This design was run with a modified .lib file in place of the original IHP SG13G2 PDK's. Gate delays, capacitances and power were changed (see the excerpt below), so these are not the results of the original IHP SG13G2. The PDK's .lef, .gds and wire RC files are unchanged.

### config.mk
export PLATFORM = ihp-sg13g2
export DESIGN_NAME = branch_predictor
export DESIGN_NICKNAME = d
export VERILOG_FILES = /design/src/rtl/bp_pkg.sv /design/src/rtl/sat_counter2.sv /design/src/rtl/branch_predictor.sv
export SDC_FILE = /design/constraint.sdc
export NUM_CORES = 2
export LEC_CHECK = 0
export ABC_CLOCK_PERIOD_IN_PS = 5200
export BUFFER_PORTS_ARGS = -buffer_cell sg13g2_buf_1
export CORE_AREA = 18 18 436 439
export DETAILED_ROUTE_END_ITERATION = 8
export DIE_AREA = 0 0 454 457
export LIB_FILES = /design/modified/sg13g2_stdcell_typ_1p20V_25C.lib
export PLACE_DENSITY = 0.8
export SKIP_LAST_GASP = 1
export SYNTH_ARGS = -nofsm -noshare
export SYNTH_HDL_FRONTEND = slang
export SYNTH_SLANG_ARGS = --single-unit
### constraint.sdc
create_clock -name clk_i -period 5.2 [get_ports clk_i]
set_clock_uncertainty 0.1 [all_clocks]
set_input_delay 0.78 -clock clk_i [delete_from_list [all_inputs] [get_ports clk_i]]
set_output_delay 0.78 -clock clk_i [all_outputs]
set_load 0.01 [all_outputs]
### src/rtl/bp_pkg.sv
// Shared types for the branch predictor: 2-bit counter encodings and the
// per-entry control state kept in the history table.
package bp_pkg;

  typedef enum logic [1:0] {
    CTR_SNT = 2'b00,
    CTR_WNT = 2'b01,
    CTR_WT  = 2'b10,
    CTR_ST  = 2'b11
  } ctr_e;

  localparam ctr_e CTR_ALLOC = CTR_WT;
  localparam ctr_e CTR_RESET = CTR_WNT;

  // Tag and target widths depend on the top's parameters, so they live beside this.
  typedef struct packed {
    logic valid;
    ctr_e ctr;
  } bp_entry_t;

endpackage

### src/rtl/sat_counter2.sv
// Two-bit saturating up/down counter step used when training a table entry.
module sat_counter2
  import bp_pkg::*;
(
  input  ctr_e ctr,
  input  logic up,
  output ctr_e nxt
);

  always_comb begin
    nxt = ctr;
    if (up) begin
      if (ctr != CTR_ST) nxt = ctr_e'(ctr + 2'd1);
    end else begin
      if (ctr != CTR_SNT) nxt = ctr_e'(ctr - 2'd1);
    end
  end

endmodule

### src/rtl/branch_predictor.sv
// Direct-mapped BHT + BTB: combinational next-PC prediction in IF, training
// from resolved branches, mispredict flag and saturating statistics.
module branch_predictor
  import bp_pkg::*;
#(
  parameter int XLEN  = 32,
  parameter int IDX_W = 4,
  parameter int CNT_W = 32
) (
  input  logic             clk_i,
  input  logic             rst_i,
  input  logic             lookup_valid_i,
  input  logic [XLEN-1:0]  if_pc_i,
  output logic             pred_taken_o,
  output logic [XLEN-1:0]  pred_pc_o,
  input  logic             upd_valid_i,
  input  logic [XLEN-1:0]  upd_pc_i,
  input  logic             upd_taken_i,
  input  logic [XLEN-1:0]  upd_target_i,
  input  logic             upd_pred_taken_i,
  input  logic [XLEN-1:0]  upd_pred_pc_i,
  output logic             mispredict_o,
  input  logic             clear_i,
  output logic [CNT_W-1:0] lookup_cnt_o,
  output logic [CNT_W-1:0] hit_cnt_o,
  output logic [CNT_W-1:0] mispred_cnt_o
);

  localparam int DEPTH = 1 << IDX_W;
  localparam int TAG_W = XLEN - IDX_W - 2;

  function automatic logic [CNT_W-1:0] sat_inc(input logic [CNT_W-1:0] c, input logic en);
    return (en && (c != '1)) ? c + CNT_W'(1) : c;
  endfunction

  bp_entry_t        meta_q [DEPTH];
  logic [TAG_W-1:0] tag_q  [DEPTH];
  logic [XLEN-1:0]  tgt_q  [DEPTH];
  logic [CNT_W-1:0] lookup_cnt_q, hit_cnt_q, mispred_cnt_q;

  logic [IDX_W-1:0] lk_idx, up_idx;
  logic [TAG_W-1:0] lk_tag, up_tag;
  logic             lk_hit, up_hit;
  logic [XLEN-1:0]  up_exp_pc;
  ctr_e             ctr_next;
  logic             unused_pc_bits;

  assign lk_idx = if_pc_i[IDX_W+1:2];
  assign lk_tag = if_pc_i[XLEN-1:IDX_W+2];
  assign up_idx = upd_pc_i[IDX_W+1:2];
  assign up_tag = upd_pc_i[XLEN-1:IDX_W+2];
  assign unused_pc_bits = ^{if_pc_i[1:0], upd_pc_i[1:0]};

  assign lk_hit       = meta_q[lk_idx].valid && (tag_q[lk_idx] == lk_tag);
  assign pred_taken_o = lookup_valid_i && lk_hit &&
                        ((meta_q[lk_idx].ctr == CTR_WT) || (meta_q[lk_idx].ctr == CTR_ST));
  assign pred_pc_o    = pred_taken_o ? tgt_q[lk_idx] : if_pc_i + XLEN'(4);

  assign up_hit       = meta_q[up_idx].valid && (tag_q[up_idx] == up_tag);
  assign up_exp_pc    = upd_taken_i ? upd_target_i : upd_pc_i + XLEN'(4);
  assign mispredict_o = upd_valid_i &&
                        ((upd_taken_i != upd_pred_taken_i) || (up_exp_pc != upd_pred_pc_i));

  sat_counter2 u_ctr (
    .ctr (meta_q[up_idx].ctr),
    .up  (upd_taken_i),
    .nxt (ctr_next)
  );

  // Table write port; clear takes priority and drops a coincident update.
  always_ff @(posedge clk_i or negedge rst_i) begin
    if (!rst_i) begin
      for (int i = 0; i < DEPTH; i++) begin
        meta_q[i] <= '{valid: 1'b0, ctr: CTR_RESET};
        tag_q[i]  <= '0;
        tgt_q[i]  <= '0;
      end
    end else if (clear_i) begin
      for (int i = 0; i < DEPTH; i++) meta_q[i].valid <= 1'b0;
    end else if (upd_valid_i) begin
      if (up_hit) begin
        meta_q[up_idx].ctr <= ctr_next;
        if (upd_taken_i) tgt_q[up_idx] <= upd_target_i;
      end else if (upd_taken_i) begin
        meta_q[up_idx] <= '{valid: 1'b1, ctr: CTR_ALLOC};
        tag_q[up_idx]  <= up_tag;
        tgt_q[up_idx]  <= upd_target_i;
      end
    end
  end

  always_ff @(posedge clk_i or negedge rst_i) begin
    if (!rst_i) begin
      lookup_cnt_q  <= '0;
      hit_cnt_q     <= '0;
      mispred_cnt_q <= '0;
    end else begin
      lookup_cnt_q  <= sat_inc(lookup_cnt_q, lookup_valid_i);
      hit_cnt_q     <= sat_inc(hit_cnt_q, lookup_valid_i && lk_hit);
      mispred_cnt_q <= sat_inc(mispred_cnt_q, mispredict_o);
    end
  end

  assign lookup_cnt_o  = lookup_cnt_q;
  assign hit_cnt_o     = hit_cnt_q;
  assign mispred_cnt_o = mispred_cnt_q;

endmodule

### ihp-sg13g2_excerpts/config.mk
# From ihp-sg13g2/config.mk (excerpt)
# A value set with ?= is a default, which the design's own settings replace.
export DONT_USE_CELLS += \
sg13g2_lgcp_1 \
sg13g2_sighold \
sg13g2_slgcp_1 \
sg13g2_dfrbp_2
export IO_PLACER_V ?= Metal2
export IO_PLACER_H ?= Metal3
export MIN_ROUTING_LAYER    ?= Metal2
export MAX_ROUTING_LAYER    ?= Metal5
### ihp-sg13g2_excerpts/tech.lef
# From ihp-sg13g2/lef/sg13g2_tech.lef (excerpt)
LAYER Metal2
  TYPE ROUTING ;
  DIRECTION VERTICAL ;
  PITCH 0.48 ;
  WIDTH 0.20 ;
END Metal2
LAYER Metal3
  TYPE ROUTING ;
  DIRECTION HORIZONTAL ;
  PITCH 0.42 ;
  WIDTH 0.20 ;
END Metal3
LAYER Metal4
  TYPE ROUTING ;
  DIRECTION VERTICAL ;
  PITCH 0.48 ;
  WIDTH 0.20 ;
END Metal4
LAYER Metal5
  TYPE ROUTING ;
  DIRECTION HORIZONTAL ;
  PITCH 0.42 ;
  WIDTH 0.20 ;
END Metal5
# From ihp-sg13g2/lef/sg13g2_stdcell.lef (excerpt)
SITE CoreSite
  CLASS CORE ;
  SIZE 0.48 BY 3.78 ;
END CoreSite
### ihp-sg13g2_excerpts/setRC.tcl
# From ihp-sg13g2/setRC.tcl (excerpt)
# Resistance in kohm and capacitance in pF, per um of wire. Final timing uses extracted values instead.
set_layer_rc -layer Metal2 -resistance 2.53519E-03 -capacitance 1.69121E-04
set_layer_rc -layer Metal3 -resistance 1.54329E-03 -capacitance 1.82832E-04
set_layer_rc -layer Metal4 -resistance 6.31424E-04 -capacitance 1.66454E-04
set_layer_rc -layer Metal5 -resistance 6.84051E-04 -capacitance 8.57431E-05
set_wire_rc -signal -resistance 2.07259E-03 -capacitance 1.73072E-04
set_wire_rc -clock -resistance 2.48603E-03 -capacitance 1.44812E-04
### ihp-sg13g2_excerpts/modified/cells.lib
/* modified .lib: these are not the original PDK's values */
/* An excerpt, not the whole library; the values are the modified ones that the flow read. Cells:
   for some kinds of gate, the type with the most instances after synthesis. It also covers part of
   the worst setup path after layout. Some of that path's arcs have their delay table, with only the
   index points near the path's slews and loads. Where several tables fit an arc's edges, the
   slowest sets its delay; tables that set no delay on this path are left out. The other tables are
   samples, cut to their first index points. Everything else is left out. */
/* /design/modified/sg13g2_stdcell_typ_1p20V_25C.lib (modified) */
library (sg13g2_stdcell_typ_1p20V_25C) {
  delay_model : table_lookup;
  capacitive_load_unit (1,pf);
  leakage_power_unit : "1pW";
  time_unit : "1ns";
  voltage_unit : "1V";
  nom_voltage : 1.2;
  power_lut_template (POWER_7x7ds1) {
    variable_1 : input_transition_time;
    variable_2 : total_output_net_capacitance;
  }
  lu_table_template (TIMING_DELAY_7x7ds1) {
    variable_1 : input_net_transition;
    variable_2 : total_output_net_capacitance;
  }
  power_lut_template (passive_POWER_7x1ds1) {
    variable_1 : input_transition_time;
  }
  cell (sg13g2_a21oi_1) {
    area : 9.072;
    cell_leakage_power : 211.782;
    pin (Y) {
      direction : "output";
      function : "!((A1*A2)+B1)";
      max_capacitance : 0.3;
      timing () {
        related_pin : "B1";
        timing_sense : negative_unate;
        timing_type : combinational;
        when : "(A1 * !A2)";
        cell_fall (TIMING_DELAY_7x7ds1) {
          index_1 ("0.3294, 0.6408");
          index_2 ("0.001, 0.0234, 0.039");
          values ( \
            "0.0740918, 0.217094, 0.276629", \
            "0.0948126, 0.296739, 0.377969" \
          );
        }
      }
    }
    pin (A1) {
      direction : "input";
      capacitance : 0.00379754;
      rise_capacitance : 0.00376226;
      fall_capacitance : 0.00383282;
    }
    pin (A2) {
      direction : "input";
      capacitance : 0.00384236;
      rise_capacitance : 0.00390073;
      fall_capacitance : 0.00378398;
    }
    pin (B1) {
      direction : "input";
      capacitance : 0.00362665;
      rise_capacitance : 0.00371549;
      fall_capacitance : 0.00353782;
    }
  }
  cell (sg13g2_and2_1) {
    area : 9.072;
    cell_leakage_power : 184.397;
    pin (X) {
      direction : "output";
      function : "(A*B)";
      max_capacitance : 0.3;
      timing () {
        related_pin : "B";
        timing_sense : positive_unate;
        timing_type : combinational;
        cell_fall (TIMING_DELAY_7x7ds1) {
          index_1 ("0.0186, 0.0966, 0.174");
          index_2 ("0.001, 0.0234, 0.039");
          values ( \
            "0.0884805, 0.16987, 0.220346", \
            "0.140207, 0.223224, 0.273908", \
            "0.174041, 0.259, 0.309856" \
          );
        }
      }
    }
    pin (A) {
      direction : "input";
      capacitance : 0.00330533;
      rise_capacitance : 0.00330768;
      fall_capacitance : 0.00330296;
    }
    pin (B) {
      direction : "input";
      capacitance : 0.00329696;
      rise_capacitance : 0.00336635;
      fall_capacitance : 0.00322756;
    }
  }
  cell (sg13g2_buf_1) {
    area : 7.2576;
    cell_leakage_power : 114.73;
    pin (X) {
      direction : "output";
      function : "A";
      max_capacitance : 0.3;
      timing () {
        related_pin : "A";
        timing_sense : positive_unate;
        timing_type : combinational;
        cell_fall (TIMING_DELAY_7x7ds1) {
          index_1 ("0.0186, 0.0966");
          index_2 ("0.001, 0.0234, 0.039");
          values ( \
            "0.0785205, 0.160758, 0.212733", \
            "0.127367, 0.211783, 0.263857" \
          );
        }
      }
    }
    pin (A) {
      direction : "input";
      capacitance : 0.00291977;
      rise_capacitance : 0.00295762;
      fall_capacitance : 0.00288192;
    }
  }
  cell (sg13g2_dfrbpq_1) {
    area : 48.9888;
    cell_leakage_power : 500.306;
    pin (Q) {
      direction : "output";
      function : "IQ";
      max_capacitance : 0.3;
      timing () {
        related_pin : "CLK";
        timing_sense : non_unate;
        timing_type : rising_edge;
        cell_rise (TIMING_DELAY_7x7ds1) {
          index_1 ("0.0186, 0.0966");
          index_2 ("0.001, 0.0234, 0.039");
          values ( \
            "0.225089, 0.319041, 0.381416", \
            "0.279192, 0.373971, 0.436513" \
          );
        }
      }
    }
    pin (CLK) {
      direction : "input";
      capacitance : 0.0026312;
      rise_capacitance : 0.00282088;
      fall_capacitance : 0.00240989;
      internal_power () {
        rise_power (passive_POWER_7x1ds1) {
          index_1 ("0.0186, 0.0966, 0.174");
          values ( \
            "0.0111573, 0.0107671, 0.0107938" \
          );
        }
      }
    }
    pin (D) {
      direction : "input";
      capacitance : 0.00134864;
      rise_capacitance : 0.00133905;
      fall_capacitance : 0.00135823;
    }
    pin (RESET_B) {
      direction : "input";
      capacitance : 0.00483233;
      rise_capacitance : 0.00484176;
      fall_capacitance : 0.00482446;
    }
    ff (IQ,IQN) {
      clear : "RESET_B'";
      clocked_on : "CLK";
      next_state : "D";
    }
  }
  cell (sg13g2_inv_1) {
    area : 5.4432;
    cell_leakage_power : 116.556;
    pin (Y) {
      direction : "output";
      function : "!(A)";
      max_capacitance : 0.3;
      timing () {
        related_pin : "A";
        timing_sense : negative_unate;
        timing_type : combinational;
        cell_rise (TIMING_DELAY_7x7ds1) {
          index_1 ("0.0186, 0.0966");
          index_2 ("0.001, 0.0234, 0.039");
          values ( \
            "0.0215929, 0.0891417, 0.134544", \
            "0.0418251, 0.133748, 0.180959" \
          );
        }
      }
    }
    pin (A) {
      direction : "input";
      capacitance : 0.00324022;
      rise_capacitance : 0.0032987;
      fall_capacitance : 0.00318175;
    }
  }
  cell (sg13g2_mux2_1) {
    area : 18.144;
    cell_leakage_power : 300.534;
    pin (X) {
      direction : "output";
      function : "(!S*A0)+(S*A1)";
      max_capacitance : 0.3;
      internal_power () {
        related_pin : "S";
        rise_power (POWER_7x7ds1) {
          index_1 ("0.0186, 0.0966, 0.174");
          index_2 ("0.001, 0.0234");
          values ( \
            "0.012889, 0.0134295", \
            "0.0127593, 0.0132724", \
            "0.012715, 0.0131275" \
          );
        }
      }
    }
    pin (A0) {
      direction : "input";
      capacitance : 0.00383716;
      rise_capacitance : 0.00389575;
      fall_capacitance : 0.00377855;
    }
    pin (A1) {
      direction : "input";
      capacitance : 0.00398076;
      rise_capacitance : 0.00403912;
      fall_capacitance : 0.0039224;
    }
    pin (S) {
      direction : "input";
      capacitance : 0.00696943;
      rise_capacitance : 0.00703329;
      fall_capacitance : 0.00690556;
    }
  }
  cell (sg13g2_mux4_1) {
    area : 38.1024;
    pin (X) {
      direction : "output";
      function : "(A0*(!S0*!S1))+(A1*(S0*!S1))+(A2*(!S0*S1))+(A3*(S0*S1))";
      max_capacitance : 0.3;
      timing () {
        related_pin : "S0";
        timing_sense : negative_unate;
        timing_type : combinational;
        when : "(A2 * !A3 * S1)";
        cell_rise (TIMING_DELAY_7x7ds1) {
          index_1 ("0.0186, 0.0966, 0.174");
          index_2 ("0.001, 0.0234");
          values ( \
            "0.181052, 0.264094", \
            "0.219472, 0.30285", \
            "0.245384, 0.328336" \
          );
        }
      }
    }
    pin (A0) {
      direction : "input";
      capacitance : 0.00383971;
      rise_capacitance : 0.00389971;
      fall_capacitance : 0.00377971;
    }
    pin (A1) {
      direction : "input";
      capacitance : 0.00380844;
      rise_capacitance : 0.00386476;
      fall_capacitance : 0.00375214;
    }
    pin (A2) {
      direction : "input";
      capacitance : 0.00383785;
      rise_capacitance : 0.00389546;
      fall_capacitance : 0.00378023;
    }
    pin (A3) {
      direction : "input";
      capacitance : 0.00392308;
      rise_capacitance : 0.00397908;
      fall_capacitance : 0.00386706;
    }
    pin (S0) {
      direction : "input";
      capacitance : 0.0113833;
      rise_capacitance : 0.0135663;
      fall_capacitance : 0.00920032;
    }
    pin (S1) {
      direction : "input";
      capacitance : 0.00692491;
      rise_capacitance : 0.00700115;
      fall_capacitance : 0.00684866;
    }
  }
  cell (sg13g2_nand2_1) {
    area : 7.2576;
    cell_leakage_power : 86.1203;
    pin (Y) {
      direction : "output";
      function : "!(A*B)";
      max_capacitance : 0.3;
    }
    pin (A) {
      direction : "input";
      capacitance : 0.00274163;
      rise_capacitance : 0.00278126;
      fall_capacitance : 0.00270201;
    }
    pin (B) {
      direction : "input";
      capacitance : 0.00282921;
      rise_capacitance : 0.00294123;
      fall_capacitance : 0.00271719;
    }
  }
  cell (sg13g2_nand4_1) {
    area : 10.8864;
    pin (Y) {
      direction : "output";
      function : "!(A*B*C*D)";
      max_capacitance : 0.3;
      timing () {
        related_pin : "A";
        timing_sense : negative_unate;
        timing_type : combinational;
        cell_fall (TIMING_DELAY_7x7ds1) {
          index_1 ("0.0966, 0.174");
          index_2 ("0.001, 0.0234");
          values ( \
            "0.102439, 0.331486", \
            "0.125095, 0.372376" \
          );
        }
      }
    }
    pin (A) {
      direction : "input";
      capacitance : 0.00272748;
      rise_capacitance : 0.00275735;
      fall_capacitance : 0.0026976;
    }
    pin (B) {
      direction : "input";
      capacitance : 0.00285982;
      rise_capacitance : 0.00295163;
      fall_capacitance : 0.00276801;
    }
    pin (C) {
      direction : "input";
      capacitance : 0.00287762;
      rise_capacitance : 0.0029815;
      fall_capacitance : 0.00277373;
    }
    pin (D) {
      direction : "input";
      capacitance : 0.00284937;
      rise_capacitance : 0.00296521;
      fall_capacitance : 0.00273355;
    }
  }
  cell (sg13g2_nor2_1) {
    area : 7.2576;
    cell_leakage_power : 110.288;
    pin (Y) {
      direction : "output";
      function : "!(A+B)";
      max_capacitance : 0.3;
    }
    pin (A) {
      direction : "input";
      capacitance : 0.0040137;
      rise_capacitance : 0.00397608;
      fall_capacitance : 0.00405132;
    }
    pin (B) {
      direction : "input";
      capacitance : 0.00385316;
      rise_capacitance : 0.00395046;
      fall_capacitance : 0.00375585;
    }
  }
  cell (sg13g2_nor4_2) {
    area : 21.7728;
    pin (Y) {
      direction : "output";
      function : "!(A+B+C+D)";
      max_capacitance : 0.6;
      timing () {
        related_pin : "B";
        timing_sense : negative_unate;
        timing_type : combinational;
        cell_rise (TIMING_DELAY_7x7ds1) {
          index_1 ("0.0966, 0.174");
          index_2 ("0.001, 0.0468");
          values ( \
            "0.146267, 0.452778", \
            "0.164595, 0.476348" \
          );
        }
      }
    }
    pin (A) {
      direction : "input";
      capacitance : 0.00760172;
      rise_capacitance : 0.0075139;
      fall_capacitance : 0.00768953;
    }
    pin (B) {
      direction : "input";
      capacitance : 0.00754665;
      rise_capacitance : 0.00752375;
      fall_capacitance : 0.00756954;
    }
    pin (C) {
      direction : "input";
      capacitance : 0.00748712;
      rise_capacitance : 0.0075242;
      fall_capacitance : 0.00745004;
    }
    pin (D) {
      direction : "input";
      capacitance : 0.00730484;
      rise_capacitance : 0.00754866;
      fall_capacitance : 0.00706102;
    }
  }
  cell (sg13g2_o21ai_1) {
    area : 9.072;
    cell_leakage_power : 230.485;
    pin (Y) {
      direction : "output";
      function : "!((A1+A2)*B1)";
      max_capacitance : 0.3;
      timing () {
        related_pin : "A1";
        timing_sense : negative_unate;
        timing_type : combinational;
        cell_rise (TIMING_DELAY_7x7ds1) {
          index_1 ("0.0186, 0.0966");
          index_2 ("0.001, 0.0234, 0.039");
          values ( \
            "0.0655047, 0.219154, 0.324364", \
            "0.0934413, 0.250911, 0.356399" \
          );
        }
      }
    }
    pin (A1) {
      direction : "input";
      capacitance : 0.00397843;
      rise_capacitance : 0.00408773;
      fall_capacitance : 0.00386913;
    }
    pin (A2) {
      direction : "input";
      capacitance : 0.00394191;
      rise_capacitance : 0.0041625;
      fall_capacitance : 0.00372132;
    }
    pin (B1) {
      direction : "input";
      capacitance : 0.00378736;
      rise_capacitance : 0.00389355;
      fall_capacitance : 0.00368118;
    }
  }
  cell (sg13g2_or2_1) {
    area : 9.072;
    cell_leakage_power : 186.13;
    pin (X) {
      direction : "output";
      function : "(A+B)";
      max_capacitance : 0.3;
    }
    pin (A) {
      direction : "input";
      capacitance : 0.00340687;
      rise_capacitance : 0.00339383;
      fall_capacitance : 0.0034199;
    }
    pin (B) {
      direction : "input";
      capacitance : 0.00317003;
      rise_capacitance : 0.00324156;
      fall_capacitance : 0.00309847;
    }
  }
  cell (sg13g2_or3_1) {
    area : 12.7008;
    pin (X) {
      direction : "output";
      function : "(A+B+C)";
      max_capacitance : 0.3;
      timing () {
        related_pin : "A";
        timing_sense : positive_unate;
        timing_type : combinational;
        cell_fall (TIMING_DELAY_7x7ds1) {
          index_1 ("0.0186, 0.0966");
          index_2 ("0.001, 0.0234");
          values ( \
            "0.232689, 0.363841", \
            "0.279953, 0.411376" \
          );
        }
      }
    }
    pin (A) {
      direction : "input";
      capacitance : 0.00358004;
      rise_capacitance : 0.00359464;
      fall_capacitance : 0.00356545;
    }
    pin (B) {
      direction : "input";
      capacitance : 0.00348813;
      rise_capacitance : 0.00353884;
      fall_capacitance : 0.00343741;
    }
    pin (C) {
      direction : "input";
      capacitance : 0.00331625;
      rise_capacitance : 0.00344916;
      fall_capacitance : 0.00318336;
    }
  }
  cell (sg13g2_xnor2_1) {
    area : 14.5152;
    cell_leakage_power : 175.29;
    pin (Y) {
      direction : "output";
      function : "!(A^B)";
      max_capacitance : 0.3;
      timing () {
        related_pin : "A";
        timing_sense : non_unate;
        timing_type : combinational;
        cell_rise (TIMING_DELAY_7x7ds1) {
          index_1 ("0.0186, 0.0966, 0.174");
          index_2 ("0.001, 0.0234");
          values ( \
            "0.055484, 0.190143", \
            "0.0835766, 0.222955", \
            "0.101028, 0.251294" \
          );
        }
      }
      internal_power () {
        related_pin : "B";
        rise_power (POWER_7x7ds1) {
          index_1 ("0.0186, 0.0966, 0.174");
          index_2 ("0.001, 0.0234");
          values ( \
            "0.00978423, 0.00974357", \
            "0.00936949, 0.0095634", \
            "0.00937635, 0.00958054" \
          );
        }
      }
    }
    pin (A) {
      direction : "input";
      capacitance : 0.00680237;
      rise_capacitance : 0.00684253;
      fall_capacitance : 0.00676221;
    }
    pin (B) {
      direction : "input";
      capacitance : 0.00615686;
      rise_capacitance : 0.00618263;
      fall_capacitance : 0.00613108;
    }
  }
}
# results with the modified .lib
* Cells and area after synthesis, for the excerpt's cell types
Cells by type:
- dfrbpq_1 | number 1072, area 52516.0 µm²
- mux2_1 | number 1008, area 18289.2 µm²
- mux4_1 | number 396, area 15088.6 µm²
- buf_1 | number 211, area 1531.4 µm²
- xnor2_1 | number 157, area 2278.9 µm²
- nor2_1 | number 151, area 1095.9 µm²
- nand2_1 | number 106, area 769.3 µm²
- o21ai_1 | number 76, area 689.5 µm²
- nand4_1 | number 68, area 740.3 µm²
- inv_1 | number 68, area 370.1 µm²
- a21oi_1 | number 60, area 544.3 µm²
- and2_1 | number 52, area 471.7 µm²
- or2_1 | number 24, area 217.7 µm²
- or3_1 | number 16, area 203.2 µm²
- nor4_2 | number 3, area 65.3 µm²
- other types (24) | number 741, area 9381.4 µm²
- total | number 4209, area 104252.7 µm²

* Worst setup path after layout, arc by arc
Loads are pin plus wire capacitance. Wire resistance can move a delay away from a plain table lookup.
Start of the path: path kind input -> output, input arrival 0.7800 ns
Arc by arc:
- buf_2 | arc A to X, transitions fall to fall, input wire delay 0.0001 ns, input slew 0.0003 ns, output load 0.0265 pF, arc delay 0.1286 ns, arrival at the output 0.9087 ns
- buf_16 | arc A to X, transitions fall to fall, input wire delay 0.0007 ns, input slew 0.0774 ns, output load 0.1283 pF, arc delay 0.1673 ns, arrival at the output 1.0767 ns
- buf_16 | arc A to X, transitions fall to fall, input wire delay 0.0056 ns, input slew 0.0612 ns, output load 0.0724 pF, arc delay 0.1428 ns, arrival at the output 1.2251 ns
- buf_1 | arc A to X, transitions fall to fall, input wire delay 0.0012 ns, input slew 0.0444 ns, output load 0.0109 pF, arc delay 0.1313 ns, arrival at the output 1.3576 ns
- mux4_1 | arc S0 to X, transitions fall to rise, input wire delay 0.0001 ns, input slew 0.0638 ns, output load 0.0108 pF, arc delay 0.2398 ns, arrival at the output 1.5975 ns
- nand2_2 | arc B to Y, transitions rise to fall, input wire delay 0.0001 ns, input slew 0.0657 ns, output load 0.0112 pF, arc delay 0.0882 ns, arrival at the output 1.6859 ns
- and2_2 | arc B to X, transitions fall to fall, input wire delay 0.0001 ns, input slew 0.0788 ns, output load 0.0159 pF, arc delay 0.1819 ns, arrival at the output 1.8680 ns
- and2_1 | arc B to X, transitions fall to fall, input wire delay 0.0002 ns, input slew 0.0711 ns, output load 0.0069 pF, arc delay 0.1450 ns, arrival at the output 2.0131 ns
- or3_1 | arc A to X, transitions fall to fall, input wire delay 0.0001 ns, input slew 0.0474 ns, output load 0.0040 pF, arc delay 0.2680 ns, arrival at the output 2.2812 ns
- or4_1 | arc B to X, transitions fall to fall, input wire delay 0.0000 ns, input slew 0.0653 ns, output load 0.0108 pF, arc delay 0.4116 ns, arrival at the output 2.6928 ns
- nor4_2 | arc B to Y, transitions fall to rise, input wire delay 0.0001 ns, input slew 0.1172 ns, output load 0.0099 pF, arc delay 0.2108 ns, arrival at the output 2.9038 ns
- nand4_1 | arc A to Y, transitions rise to fall, input wire delay 0.0002 ns, input slew 0.1669 ns, output load 0.0180 pF, arc delay 0.3091 ns, arrival at the output 3.2130 ns
- buf_8 | arc A to X, transitions fall to fall, input wire delay 0.0003 ns, input slew 0.2913 ns, output load 0.1161 pF, arc delay 0.2918 ns, arrival at the output 3.5052 ns
- nor2_1 | arc A to Y, transitions fall to rise, input wire delay 0.0026 ns, input slew 0.0993 ns, output load 0.0412 pF, arc delay 0.3407 ns, arrival at the output 3.8484 ns
- a21oi_1 | arc B1 to Y, transitions rise to fall, input wire delay 0.0019 ns, input slew 0.3858 ns, output load 0.0156 pF, arc delay 0.1779 ns, arrival at the output 4.0282 ns
- buf_2 | arc A to X, transitions fall to fall, input wire delay 0.0003 ns, input slew 0.1452 ns, output load 0.0130 pF, arc delay 0.1923 ns, arrival at the output 4.2208 ns
End of the path: arrival 4.2210 ns, data required time 4.3200 ns, setup slack 0.0990 ns

# results with the modified .lib
==> flow_metrics.py <==
metrics = {
    "status": {
        "outcome": "finished, violations left",
        "violations": "max-fanout violations",
    },
    "synth": {
        "synth_seq_area_share_pct": 50.37,
        "synth_cells": 4209,
        "synth_area_leaders": "dfrbpq_1, mux2_1, mux4_1",
        "synth-main-ff-cell": "dfrbpq_1",
        "yosysTopAreaCellShare_pct": 50.37,
        "synth_area_per_cell_um2": 24.77,
        "synthesis.nets": 4344,
        "yosys_warnings": 1,
        "ys_types": 39,
        "syn_area_um2": 104300,
        "ys_seq_elements": 1072,
        "synth_top_area_cell": "dfrbpq_1",
    },
    "sta": {
        "fin_tns_setup_ps": 0,
        "slew-limit-headroom_pct": 65.01,
        "setup_violations": 0,
        "hold_viol": 0,
        "drv_slew": 0,
        "finalCritPeriodShare_pct": 98.10,
        "worstMarginPinSlew_ps": 877.3,
        "period_minus_slack_ps": 5101,
        "fin_ws_ps": 99.04,
        "drv_fanout": 1,
        "max_freq_ghz": 0.1960,
        "rsz0062_at_grt": "yes",
    },
    "worst_setup_path": {
        "critPathCaptureType": "primary output",
        "cp_data_arrival_time_ps": 4220,
        "reg2reg_from": "tag_q[80]$_DFFE_PN0P_",
        "path_buf_inv": 6,
        "reg2reg_to": "hit_cnt_o[25]$_DFFE_PN0P_",
        "critPathTopFamily": "simple AND/OR/NAND/NOR gates",
        "critical_path_class": "in2out",
        "worstSetupStartpointType": "primary input",
        "reg2reg_depth": 13,
        "cp_slowest_stage_delay_ps": 410,
        "cp_cell_sequence": "buf_2 > buf_16 > buf_16 > buf_1 > mux4_1 > nand2_2 > and2_2 > and2_1 > or3_1 > or4_1 > nor4_2 > nand4_1 > buf_8 > nor2_1 > a21oi_1 > buf_2",
        "crit_fanout": 8,
        "critPathSlowestCell": "or4_1",
        "r2r_slack_ps": 1310,
        "critPathRequiredTime_ps": 4320,
    },
    "detailed_routing": {
        "firstDrtPassIters": 5,
        "wl_metal4_um": 11320,
        "vias_per_cell": 7.871,
        "drt.antenna.violating_nets": 0,
        "drc_errors": 0,
        "num_vias": 39440,
        "wl_um": 242500,
        "wl_metal2_um": 113500,
        "wl_metal3_um": 116000,
        "top_layer": "Metal5",
        "first_iter_violations": 2829,
        "wl_per_cell_um": 48.41,
    },
    "placement": {
        "port_buffers": 264,
        "place_ws_ps": -442.4,
        "hpwl_um": 182800,
        "gp_congestion": 0.5903,
    },
    "clocking": {
        "cts-root-buf": "buf_16",
        "cts_tree": "built",
        "cts.path.max_buffers": 4,
        "clock_latency_ps": 730,
        "cts.clk_slew.worst_paths_ps": 40,
        "clock-sinks": 1072,
        "numCtsBuffers": 183,
        "h-tree-depth": 5,
        "hold_buffers": 0,
    },
    "power": {
        "ir_drop_mv": 4.330,
        "leakagePower_nw": 7461,
        "power_density_nw_per_um2": 214.4,
    },
    "flow_run": {
        "drv_cap": 0,
    },
    "global_route": {
        "grt_usage_pct": 14.66,
        "grt_max_degree": 17,
        "grt_overflow_total": 0,
        "grt_pass1_vias": 40090,
        "grt_pass1_wl_um": 347100,
        "antenna_found_initial": 1,
    },
    "die": {
        "start_util_pct": 59.50,
        "num_io_pins": 265,
        "die_area_um2": 207500,
        "row_count": 111,
        "dieHeight_um": 457,
        "core_area_um2": 175200,
        "n_tap_cell": 0,
        "die-width_um": 454,
    },
    "hold_path": {
        "min_from": "tgt_q[116]$_DFFE_PN0P_",
        "worstHoldEndpoint": "tgt_q[116]$_DFFE_PN0P_",
        "whs_path_depth": 2,
        "hold_path_class": "reg2reg",
    },
    "layout": {
        "drive_gt1_share_pct": 9.481,
        "n_fill_cell": 7031,
        "diodes": 0,
        "nets": 5141,
        "area_delta_synth_final_pct": 13.34,
    },
}
## through the flow
step | utilization, % | hold WS (ps) | power (mW) | cells | cell area [µm²]
2_1_floorplan | - | 270.1 | 15.27 | 4209 | 104300
5_1_grt | 67.44 | 217.4 | 25.77 | 5010 | 118200
4_1_cts | 67.17 | 220.8 | 25.22 | 4993 | 117700
6_report | 67.44 | 310.5 | 25.33 | 5010 | 118200
3_3_place_gp | 62.22 | 286.1 | 15.96 | 4801 | 109000
3_5_place_dp | 62.23 | 294.7 | 16.04 | 4802 | 109000
## synth_stat cells (all sizes together), types with 43 or more instances
master,count
dfrbpq,1072
mux2,1008
buf,482
mux4,396
xnor2,157
nor2,154
nand2,110
nor3,98
o21ai,76
nand3,75
inv,69
nand4,68
xor2,65
a21oi,61
and2,52
nor2b,51
nand2b,43
## final cells by class
cell class	count	area [µm²]	share of cell area [%]
clock buffers	189	8573	7.256
inverters	69	377.4	0.3194
multi-input cells	2586	45600	38.60
flip-flops and latches	1072	52520	44.45
repair buffers	1094	11090	9.382
## layer usage
layer,track usage [%],vias up
Metal4,0.4959,92
Metal5,0.2183,-
Metal2,33.50,19390
Metal3,25.20,1655
Metal1,-,18300
## repair_timing
item	4_1_cts	5_1_grt
gates resized for setup	12	47
pin swaps	2	10
setup endpoints to repair	33	34
setup buffers	2	17
## how the worst max path moves through the flow
stage	startpoint	end	slack (ps)	cells after the start
global placement	if_pc_i[2]	pred_pc_o[11]	-110	15
CTS	if_pc_i[2]	pred_pc_o[28]	2	19
global route	if_pc_i[2]	pred_pc_o[21]	-60	18
floorplan	if_pc_i[2]	pred_pc_o[26]	990	15
finish	if_pc_i[2]	pred_pc_o[18]	100	16
detailed placement	if_pc_i[2]	pred_pc_o[15]	-440	18
## worst register-to-register path: stages (launching register included)
cell	delay, ps
dfrbpq_1	320
mux4_1	230
mux2_1	160
xnor2_1	220
nor2_2	110
or3_1	280
or4_1	410
nor4_2	210
buf_1	160
buf_1	260
nand4_1	570
buf_1	360
nor3_1	170
xor2_1	130
## logic make-up after synthesis
kind of cell | Yosys count | synth area share [%]
XOR/XNOR | 222 | 3.091
AND/OR/NAND/NOR | 772 | 6.814
AO/OA/AOI/OAI | 188 | 1.800
flip-flops | 1072 | 50.37
buffers and inverters | 551 | 5.905
multiplexers | 1404 | 32.02
## power breakdown
group          switching [mW]  internal (mW)
Combinational            1.09           1.78
Clock                    2.81           6.49
Sequential              0.575           12.6
Total                    4.48           20.8
## sequential cells by signal, summed over array words and instances, names as in the netlist
signal / count
mispred_cnt_o: 32
meta_q: 48
tgt_q: 512
lookup_cnt_o: 32
tag_q: 416
hit_cnt_o: 32
## cells in the final DEF, fill, tap and decap left out, drive strengths merged, types with 43 or more instances in the layout
| cell | netlist | layout |
|---|---|---|
| nor3 | 98 | 98 |
| mux2 | 1008 | 1008 |
| xor2 | 65 | 65 |
| and2 | 52 | 52 |
| inv | 69 | 69 |
| nand2b | 43 | 43 |
| nor2b | 51 | 51 |
| mux4 | 396 | 396 |
| buf | 482 | 1283 |
| nand2 | 110 | 110 |
| xnor2 | 157 | 157 |
| o21ai | 76 | 76 |
| nor2 | 154 | 154 |
| nand3 | 75 | 75 |
| nand4 | 68 | 68 |
| a21oi | 61 | 61 |
| dfrbpq | 1072 | 1072 |
Power figures use the tool's default switching activity.
